## src/rtl/batalha_pkg.sv

```systemverilog
// batalha_pkg: shared definitions for the attack-phase shot resolver.
// Ship record layout, ship types, result codes and the part-count helper.
package batalha_pkg;

  localparam int NUM_EMB    = 11;
  localparam int ADDR_W     = 5;
  localparam int COORD_W    = 4;
  localparam int GRID_MAX   = 9;
  localparam int REC_W      = 64;
  localparam int COUNT_MSB  = 46;
  localparam int MASK_LSB   = 47;
  localparam int MAX_PARTES = 5;

  typedef enum logic [2:0] {
    PORTA_AVIOES = 3'd0,
    ENCOURACADO  = 3'd1,
    CRUZADOR     = 3'd2,
    DESTROYER    = 3'd3,
    SUBMARINO    = 3'd4
  } tipo_t;

  localparam logic [2:0] RES_AGUA     = 3'd0;
  localparam logic [2:0] RES_ACERTO   = 3'd1;
  localparam logic [2:0] RES_AFUNDOU  = 3'd2;
  localparam logic [2:0] RES_REPETIDO = 3'd3;
  localparam logic [2:0] RES_INVALIDO = 3'd4;

  // Number of part slots a ship type occupies; 0 for unknown types.
  function automatic logic [2:0] num_partes(input logic [2:0] tipo);
    logic [2:0] n;
    unique case (tipo)
      PORTA_AVIOES: n = 3'd5;
      ENCOURACADO:  n = 3'd4;
      CRUZADOR:     n = 3'd3;
      DESTROYER:    n = 3'd2;
      SUBMARINO:    n = 3'd1;
      default:      n = 3'd0;
    endcase
    return n;
  endfunction

endpackage

```

## src/rtl/tiro_comparador.sv

```systemverilog
// tiro_comparador: matches one shot against the in-use parts of a record.
// Skips unknown types and empty slots; the lowest part index wins.
module tiro_comparador
  import batalha_pkg::*;
(
  input  logic [REC_W-1:0]   registro,
  input  logic [COORD_W-1:0] x,
  input  logic [COORD_W-1:0] y,
  output logic               match,
  output logic [2:0]         match_idx,
  output logic               already_hit
);

  logic [2:0]            tipo;
  logic [3:0]            restantes;
  logic [MAX_PARTES-1:0] mascara;
  logic [2:0]            partes;
  logic                  valido;

  assign tipo      = registro[2:0];
  assign restantes = registro[COUNT_MSB -: 4];
  assign mascara   = registro[MASK_LSB +: MAX_PARTES];
  assign partes    = num_partes(tipo);
  assign valido    = (tipo <= SUBMARINO) &&
                     !(restantes == '0 && mascara == '0);

  // Scan from the top index down so the lowest match is kept.
  always_comb begin
    match     = 1'b0;
    match_idx = '0;
    for (int i = MAX_PARTES - 1; i >= 0; i--) begin
      if (valido && (3'(i) < partes) &&
          registro[6+8*i -: COORD_W] == x &&
          registro[10+8*i -: COORD_W] == y) begin
        match     = 1'b1;
        match_idx = 3'(i);
      end
    end
  end

  assign already_hit = mascara[match_idx];

endmodule

```

## src/rtl/resolvedor_tiro.sv

```systemverilog
// resolvedor_tiro: resolves a shot against the target's ship records.
// Optional statistics ports are enabled by defining TIRO_ESTAT_EN.
module resolvedor_tiro
  import batalha_pkg::*;
(
  input  logic               clk,
  input  logic               rst,
  input  logic               start,
  input  logic [COORD_W-1:0] x_tiro,
  input  logic [COORD_W-1:0] y_tiro,
  input  logic               jogador,
  input  logic [REC_W-1:0]   vetor_leitura,
  output logic               mem_sel,
  output logic [ADDR_W-1:0]  read_addr,
  output logic [ADDR_W-1:0]  write_addr,
  output logic [REC_W-1:0]   vetor,
  output logic               wrep1,
  output logic               wrep2,
  output logic               busy,
  output logic               ready,
  output logic [2:0]         resultado,
  output logic [2:0]         tipo_atingido,
  output logic               fim_p1,
  output logic               fim_p2
`ifdef TIRO_ESTAT_EN
  ,
  output logic [7:0]         tiros_p1,
  output logic [7:0]         tiros_p2,
  output logic [7:0]         acertos_p1,
  output logic [7:0]         acertos_p2
`endif
);

  localparam logic [2:0] S_IDLE  = 3'd0;
  localparam logic [2:0] S_FETCH = 3'd1;
  localparam logic [2:0] S_CHECK = 3'd2;
  localparam logic [2:0] S_WRITE = 3'd3;
  localparam logic [2:0] S_DONE  = 3'd4;

  localparam logic [ADDR_W-1:0]  LAST_ADDR = ADDR_W'(NUM_EMB - 1);
  localparam logic [COORD_W-1:0] GMAX      = COORD_W'(GRID_MAX);
  localparam logic [3:0]         SUNK_LAST = 4'(NUM_EMB - 1);

  logic [2:0]         state;
  logic [COORD_W-1:0] x_q;
  logic [COORD_W-1:0] y_q;
  logic               jog_q;
  logic [2:0]         res_q;
  logic [2:0]         tipo_q;
  logic [3:0]         sunk_p1;
  logic [3:0]         sunk_p2;

  logic               match;
  logic [2:0]         match_idx;
  logic               already_hit;
  logic               fim_alvo;
  logic               fora;
  logic [REC_W-1:0]   atualizado;
  logic [MAX_PARTES-1:0] bit_novo;

  tiro_comparador u_cmp (
    .registro    (vetor_leitura),
    .x           (x_q),
    .y           (y_q),
    .match       (match),
    .match_idx   (match_idx),
    .already_hit (already_hit)
  );

  assign fim_alvo = jogador ? fim_p1 : fim_p2;
  assign fora     = (x_tiro > GMAX) || (y_tiro > GMAX);

  // Record with the new hit marked and one fewer remaining part.
  always_comb begin
    bit_novo   = MAX_PARTES'(1) << match_idx;
    atualizado = vetor_leitura;
    atualizado[MASK_LSB +: MAX_PARTES] =
      vetor_leitura[MASK_LSB +: MAX_PARTES] | bit_novo;
    atualizado[COUNT_MSB -: 4] =
      vetor_leitura[COUNT_MSB -: 4] - 4'd1;
  end

  // Shot sequencer: scan records, write back hits, track sinkings.
  always_ff @(posedge clk or posedge rst) begin
    if (rst) begin
      state      <= S_IDLE;
      x_q        <= '0;
      y_q        <= '0;
      jog_q      <= 1'b0;
      mem_sel    <= 1'b0;
      read_addr  <= '0;
      write_addr <= '0;
      vetor      <= '0;
      res_q      <= RES_AGUA;
      tipo_q     <= '0;
      sunk_p1    <= '0;
      sunk_p2    <= '0;
      fim_p1     <= 1'b0;
      fim_p2     <= 1'b0;
    end else begin
      unique case (state)
        S_IDLE: begin
          if (start) begin
            x_q     <= x_tiro;
            y_q     <= y_tiro;
            jog_q   <= jogador;
            mem_sel <= ~jogador;
            tipo_q  <= '0;
            if (fora || fim_alvo) begin
              res_q <= RES_INVALIDO;
              state <= S_DONE;
            end else begin
              read_addr <= '0;
              state     <= S_FETCH;
            end
          end
        end
        S_FETCH: state <= S_CHECK;
        S_CHECK: begin
          if (match && already_hit) begin
            res_q <= RES_REPETIDO;
            state <= S_DONE;
          end else if (match) begin
            write_addr <= read_addr;
            vetor      <= atualizado;
            tipo_q     <= vetor_leitura[2:0];
            state      <= S_WRITE;
          end else if (read_addr == LAST_ADDR) begin
            res_q <= RES_AGUA;
            state <= S_DONE;
          end else begin
            read_addr <= read_addr + 5'd1;
            state     <= S_FETCH;
          end
        end
        S_WRITE: begin
          if (vetor[COUNT_MSB -: 4] == '0) begin
            res_q <= RES_AFUNDOU;
            if (jog_q) begin
              sunk_p1 <= sunk_p1 + 4'd1;
              if (sunk_p1 == SUNK_LAST) fim_p1 <= 1'b1;
            end else begin
              sunk_p2 <= sunk_p2 + 4'd1;
              if (sunk_p2 == SUNK_LAST) fim_p2 <= 1'b1;
            end
          end else begin
            res_q <= RES_ACERTO;
          end
          state <= S_DONE;
        end
        S_DONE:  state <= S_IDLE;
        default: state <= S_IDLE;
      endcase
    end
  end

  assign busy          = (state != S_IDLE);
  assign ready         = (state == S_DONE);
  assign resultado     = ready ? res_q : RES_AGUA;
  assign tipo_atingido = ready ? tipo_q : 3'd0;
  assign wrep1         = (state == S_WRITE) && jog_q;
  assign wrep2         = (state == S_WRITE) && !jog_q;

`ifdef TIRO_ESTAT_EN
  logic acerto;
  assign acerto = (res_q == RES_ACERTO) || (res_q == RES_AFUNDOU);

  // Per-attacker shot and hit counters, saturating, bumped on DONE.
  always_ff @(posedge clk or posedge rst) begin
    if (rst) begin
      tiros_p1   <= '0;
      tiros_p2   <= '0;
      acertos_p1 <= '0;
      acertos_p2 <= '0;
    end else if (state == S_DONE) begin
      if (!jog_q) begin
        if (tiros_p1 != 8'hFF) tiros_p1 <= tiros_p1 + 8'd1;
        if (acerto && acertos_p1 != 8'hFF)
          acertos_p1 <= acertos_p1 + 8'd1;
      end else begin
        if (tiros_p2 != 8'hFF) tiros_p2 <= tiros_p2 + 8'd1;
        if (acerto && acertos_p2 != 8'hFF)
          acertos_p2 <= acertos_p2 + 8'd1;
      end
    end
  end
`endif

endmodule

```

## config.mk

```make
export PLATFORM = ihp-sg13g2
export DESIGN_NAME = resolvedor_tiro
export DESIGN_NICKNAME = d
export VERILOG_FILES = /design/src/rtl/batalha_pkg.sv /design/src/rtl/tiro_comparador.sv /design/src/rtl/resolvedor_tiro.sv
export SDC_FILE = /design/constraint.sdc
export NUM_CORES = 1
export LEC_CHECK = 0
export BUFFER_PORTS_ARGS = -buffer_cell sg13g2_buf_2
export CORE_MARGIN = 22
export CORE_UTILIZATION = 48
export DETAILED_ROUTE_END_ITERATION = 10
export GPL_TIMING_DRIVEN = 0
export HOLD_SLACK_MARGIN = 0.15
export PLACE_DENSITY = 0.89
export REMOVE_ABC_BUFFERS = 1
export SYNTH_ARGS = -nofsm -noshare
export SYNTH_HDL_FRONTEND = slang
export SYNTH_SLANG_ARGS = --single-unit
```

## constraint.sdc

```tcl
create_clock -name clk -period 2.35 [get_ports clk]
set_clock_uncertainty 0.1 [all_clocks]
set_input_delay 0.235 -clock clk [delete_from_list [all_inputs] [get_ports clk]]
set_output_delay 0.235 -clock clk [all_outputs]
set_load 0.02 [all_outputs]
```

==> impl_results.md, run 1 <==
* Clock root buffer: buf_4
* Relative slew slack at 85.7%
* HP Class: register to register
* Worst-path maximum fanout at 8
* Synth top area share at about 55%
* Run status: complete, but fails checks
* Initial DRC count at approximately 280
* Top post-synthesis cells by area: dfrbpq_1, mux2_1, xor2_1
* Core area at between 15000 and 20000 um^2
* Worst hold margin at between 0.15 and 0.2 ns
* H-Tree Depth at 4
* Vias per cell at around 6
* Worst-Margin Slew at between 0.3 and 0.4 ns
* Pwr dens at 405 nW/um^2
* Critical path required time at approximately 2.5 ns
* Initial core utilization at 48.8%
* Clock insertion delay at the later pin of the skew report at between 0.3 and 0.4 ns
* Total die area at roughly 33000 um^2
* Synth area leader: dfrbpq_1
* Total Routing Usage GR at a little under a tenth
* Final Max Slew Viols at 0
* Failing checks: max-fanout violations
* TritonCTS clock tree: built
* Area Overhead vs Synth at 33.2%
* Share of layout cells above drive strength 1 at 29.7%
* I/O Pins at 163
* Synth Instances at between 400 and 500
* Num CTS Buffers at 17
* Ant diodes at 0
* Final min period at between 2 and 2.5 ns
* Site Rows at 36
* Drt wl/cell at 33.3 um
* CP Capture Type: register
* Initial antenna violation count at 0
* Grt ovf at 0
* CP Launch Type: input pin
* Cell Count, Final, Fillers Out at just over 700
* DRC viols at 0
* First-pass GRT wire length at ~35000 um
* Synth Cell Area at just over 9000 um^2
* Sequential share of the synthesized area at ~55%
* Pleak at approximately 520 nW
* DRT Pass-1 Iters at 4
* Clock transition at path regs at about 0.040 ns
* Setup violation total in the final timing report at 0
* Clock Path Buffers at 2
* Achievable Freq at 437 MHz
* Die H at ~180 um
* NumNets Final at approximately 780
* DRT antenna net count at 0
* Cell total after placement at just under 600
* Largest net degree at the start of global routing at 17
* Global placement routability congestion at 0.586
* Tap Count at 0
* Post-Route WL at 23600 um
* GRT Metal2 Usage at 25.0%
* GR peak layer: Metal2
* Total number of vias at around 4300
* Worst vdd ir at ~3700 uV
* Register bit total from synthesis at between 100 and 150
* Vias in the first global route at between 4000 and 5000
* Setup slack, reg-to-reg at about 0.12 ns
* Metal3 Use GR at around 14%
* Port bufs at roughly 160
* Max-fanout violation count at 1
* Number of max-capacitance violations reported at 0
* Ys Warns at 1
* Critical path type: input pin to register
* Hold Fails Final Rpt at 0
* Clk sinks at approximately 100
* CP arrival at roughly 2.4 ns
* Tcrit/Tclk final at just under 100%
* Synth cell types at 31
* Syn avg cell area at about 22 um^2
* Die Width at about 180 um
* Hpwl dp at roughly 17000 um
* Metal4 usage at less than 1%
## cell usage after synthesis
| master | count |
|---|---|
| buf_1 | 5 |
| a221oi_1 | 4 |
| inv_1 | 15 |
| or2_1 | 2 |
| nor2b_1 | 6 |
| or4_1 | 2 |
| nor4_1 | 9 |
| buf_8 | 13 |
| nor2_1 | 22 |
| xor2_1 | 26 |
| nand2b_1 | 10 |
| mux2_1 | 68 |
| nand2_1 | 17 |
| and3_1 | 1 |
| buf_2 | 2 |
| a22oi_1 | 4 |
| nand2b_2 | 1 |
| or3_1 | 1 |
| a21oi_1 | 13 |
| xnor2_1 | 24 |
| mux2_2 | 6 |
| buf_4 | 1 |
| nor3_1 | 7 |
| a21o_1 | 4 |
| buf_16 | 3 |
| nand3_1 | 11 |
| and2_1 | 15 |
| dfrbpq_1 | 103 |
| nand3b_1 | 1 |
| o21ai_1 | 19 |
| nand4_1 | 9 |
## cells in the final DEF (no fill, tap or decap), drive strengths merged
cell type,n
a21o,4
a21oi,13
a221oi,4
a22oi,4
and2,15
and3,1
buf,224
dfrbpq,103
dlygate4sd3,75
inv,24
mux2,74
nand2,17
nand2b,11
nand3,11
nand3b,1
nand4,9
nor2,22
nor2b,6
nor3,7
nor4,9
o21ai,19
or2,2
or3,1
or4,2
xnor2,24
xor2,26
## registers in the layout, indices dropped and copies added, names as in the netlist
signal / flops
state: 3
tipo_q: 3
mem_sel: 1
fim_p1: 1
vetor: 64
read_addr: 5
sunk_p1: 4
res_q: 3
sunk_p2: 4
y_q: 4
x_q: 4
fim_p2: 1
jog_q: 1
write_addr: 5
## stage by stage
stage               utilization [%]  setup slack [ns]  total power [W]  area (um^2)  setup TNS, ns
finish                         65.0            0.0625          0.00495        12200              0
global route                   65.0           -0.0212          0.00516        12200        -0.0603
CTS                            64.4          0.000846          0.00493        12100              0
detailed placement             55.3            -0.255          0.00388        10400          -5.20
global placement               53.9             -4.42          0.00384        10100        -386.27
floorplan                         -             -2.92          0.00351         8670        -215.99
## cell type report
type | count | area [um^2]
fill | 850 | 6580
multi-input combinational | 282 | 3590
clock buffer | 17 | 392
inverter | 15 | 81.6
clock inverter | 9 | 49.0
sequential | 103 | 5060
timing repair buffer | 282 | 3070
## path summary, 6_finish.rpt
check	depth (start not counted)	endpoint	from
min reg2reg	1	sunk_p1[3]	sunk_p1[3]
min	1	sunk_p1[3]	sunk_p1[3]
min in group asynchronous	4	vetor[2]	rst
max reg2reg	11	vetor[59]	x_q[2]
max in group asynchronous	6	read_addr[4]	rst
max	13	vetor[59]	vetor_leitura[29]
## worst max-delay path, stage by stage
cell           delay (ns)
dlygate4sd3_1        0.37
buf_2                0.09
xnor2_1              0.08
nand4_1              0.14
buf_2                0.11
or3_1                0.16
a221oi_1             0.19
o21ai_1              0.13
a221oi_1             0.21
buf_2                0.17
buf_2                0.17
buf_4                0.17
mux2_2               0.19
## metal layers
layer | routed length, um | part of all wire (%)
Metal5 | 10 | 0.042
Metal4 | 928 | 3.9
Metal3 | 9900 | 42
Metal2 | 12700 | 54
## where the power goes
group	internal, W	total, W	switching [W]
Sequential	0.00274	0.00296	0.000218
Clock	0.000526	0.000955	0.000430
Combinational	0.000522	0.00103	0.000511
## cells by family (layout without fill, tap and decap cells)
family / count (synthesis) / after routing / share of synthesized area [%]
simple gates: 114 / 114 / 11.1
mux: 74 / 74 / 14.7
xor+xnor: 50 / 50 / 7.90
compound gates: 44 / 44 / 4.82
flops: 103 / 103 / 54.9
buf+inv: 39 / 323 / 6.46
## repair_timing
action                                 in CTS  in global routing
setup buffers                               3                  7
hold buffers                               75                  0
setup endpoints to repair                  46                 54
endpoints found under the hold margin      79                  0
gates resized for setup                     9                 15
pin swaps                                   2                  5
(Power assumes the default switching activity.)
==> inputs of run 2 (changes only) <==
Settings changed: CORE_UTILIZATION 48 to 57, PLACE_DENSITY 0.89 to 0.95.
Clock period 2.35 ns to 2.8 ns, I/O delays scaled along.
==> impl_results.md, run 2 (same netlist as run 1, synthesis figures left out) <==
* Run status: complete, but fails checks
* Failing checks: max-fanout violations
* Relative slew slack at 86.5% (+0.79 points)
* CP Capture Type: register
* DRC viols at 0 (unchanged)
* Pwr dens at 341 nW/um^2 (-16%)
* Top flop regs: vetor: 64 flops, read_addr: 5 flops, write_addr: 5 flops
* Clk sinks at 103 (unchanged)
* Setup violation total in the final timing report at 0 (unchanged)
* Die Width at 171 um (-6.2%)
* Worst vdd ir at 6600 uV (+79%)
* Critical path required time at 2.92 ns (+0.45 ns)
* Clock transition at path regs at 0.04 ns (about the same)
* Hpwl dp at 17200 um (-0.67%)
* Pleak at 345 nW (-34%)
* Worst-path maximum fanout at 8 (unchanged)
* Clock insertion delay at the later pin of the skew report at 0.34 ns (about the same)
* Number of max-capacitance violations reported at 0 (unchanged)
* Place WS at 0.0258 ns (+0.281 ns)
* NumNets Final at 768 (-1.2%)
* Largest register by flop count: vetor
* RR Endpoint: vetor[43]
* Site Rows at 33 (-8.3%)
* Initial DRC count at 344 (+25%)
* Critical path type: input pin to register
* Vias in the first global route at 4481 (+0.40%)
* Grt ovf at 0 (unchanged)
* Total Routing Usage GR at 11.0% (+1.4 points)
* Post-Route WL at 23700 um (+0.70%)
* Vias per cell at 6.19 (+1.9%)
* Tap Count at 0 (unchanged)
* Total number of vias at 4328 (+0.56%)
* Metal4 wire length at 1620 um (+75%)
* DRT Pass-1 Iters at 4 (unchanged)
* Share of layout cells above drive strength 1 at 27.8% (-1.9 points)
* Tcrit/Tclk final at 97.3%
* Core area at 15800 um^2 (-16%)
* Achievable Freq at 367 MHz
* Critical path launch point: vetor_leitura[22]
* Max-fanout violation count at 1 (unchanged)
* Global placement routability congestion at 0.552 (-5.8%)
* Drt wl/cell at 34.0 um (+2.0%)
* Clock root buffer: buf_4
* Most frequent cells in the layout: buf_2, dfrbpq_1, dlygate4sd3_1
* Wire length on Metal2 at 13200 um (+3.6%)
* Ant diodes at 0 (unchanged)
* Initial core utilization at 58.1% (+9.3 points)
* Final Max Slew Viols at 0 (unchanged)
* Max reg flops at 64 (unchanged)
* Largest net degree at the start of global routing at 17 (unchanged)
* Port bufs at 162 (unchanged)
* Fillers at 585 (-31%)
* Area Overhead vs Synth at 31.9%
* Worst hold margin at 0.179 ns (-0.00198 ns)
* H-Tree Depth at 4 (unchanged)
* Reg area at 5050 um^2 (-0.25%)
* Setup slack, reg-to-reg at 0.11 ns (about the same)
* WL Metal3 at 8920 um (-9.8%)
* First-pass GRT wire length at 34900 um (-0.47%)
* Crit path to: vetor[43]
* Commonest non-fill, non-tap cell in the layout: buf_2
* Initial antenna violation count at 0 (unchanged)
* Final min period at 2.73 ns
* Worst-Margin Slew at 0.338 ns (-0.0197 ns)
* CP Launch Type: input pin
* CP arrival at 2.84 ns (+0.43 ns)
* Total die area at 29200 um^2 (-12%)
* Total power at 0.00414 W (-16%)
* Die H at 171 um (-6.2%)
* TritonCTS clock tree: built
* Hold Fails Final Rpt at 0 (unchanged)
* DRT antenna net count at 0 (unchanged)
* I/O Pins at 163 (unchanged)
* Worst R2R Path Depth at 12 (+1)
* Setup WS post-layout at 0.0744 ns (+0.0119 ns)
* Area of the multi-input gates at 3570 um^2 (-0.30%)
* Clock Path Buffers at 2 (unchanged)
* HP Class: register to register
* Num CTS Buffers at 17 (unchanged)
* R2r startpoint: y_q[3]
run 2: changes by cell type in the layout (fill, tap and decap cells not counted), moves of 2 or more:
cell      before  now
buf_2        171  165
dfrbpq_1      96  103
dfrbpq_2       7    0
buf_4          5    3
run 2: critical path, stage by stage:
cell           delay, ns
dlygate4sd3_1       0.37
buf_2               0.09
xnor2_1             0.09
nand4_1             0.13
buf_4               0.11
or4_1               0.28
o21ai_1             0.13
o21ai_1             0.11
a221oi_1            0.18
buf_1               0.18
buf_1               0.17
buf_1               0.20
nand2b_1            0.12
o21ai_1             0.04
dlygate4sd3_1       0.37
run 2: what timing repair did:
item,4_1_cts,5_1_grt
hold buffers,75,0
endpoints found under the setup margin,0,15
hold endpoints to repair,77,0
setup buffers,0,2
gates resized for setup,0,8
run 2: power breakdown:
group	switching, W	internal [W]
logic	0.000429	0.000428
registers	0.000182	0.00229
clock network	0.000363	0.000441
run 2: worst min-delay path by stage:
stage | start | end | slack [ns] | cells after the start
6_report | sunk_p2[3] | sunk_p2[3] | 0.18 | 1
4_1_cts | sunk_p2[3] | sunk_p2[3] | 0.18 | 1
2_1_floorplan | sunk_p1[3] | sunk_p1[3] | 0.16 | 1
3_5_place_dp | sunk_p1[3] | sunk_p1[3] | 0.18 | 1
3_3_place_gp | sunk_p1[3] | sunk_p1[3] | 0.17 | 1
5_1_grt | sunk_p1[3] | sunk_p1[3] | 0.20 | 1
run 2: final cells by class:
cell class,count,share of cell area [%]
Clock buffer,17,3.23
Clock inverter,9,0.404
Inverter,15,0.674
Multi-Input combinational cell,282,29.5
Sequential cell,103,41.6
Timing Repair Buffer,273,24.6
run 2: through the flow:
stage / area (um^2) / setup TNS [ns] / util, % / cells
final: 12100 / 0 / 76.7 / 699
after global routing: 12100 / -0.0190 / 76.7 / 699
after CTS: 12100 / 0 / 76.3 / 697
after detailed placement: 10400 / 0 / 65.7 / 596
after global placement: 10100 / -293.31 / 64.2 / 562
after floorplan: 8670 / -181.34 / - / 400
run 2: layer usage:
metal	up-vias	share of wire (%)	GRT usage [%]
Metal5	-	0.0042	0
Metal4	2	6.8	1.26
Metal3	195	38	14.5
Metal2	2041	56	30.2
Metal1	2090	-	-
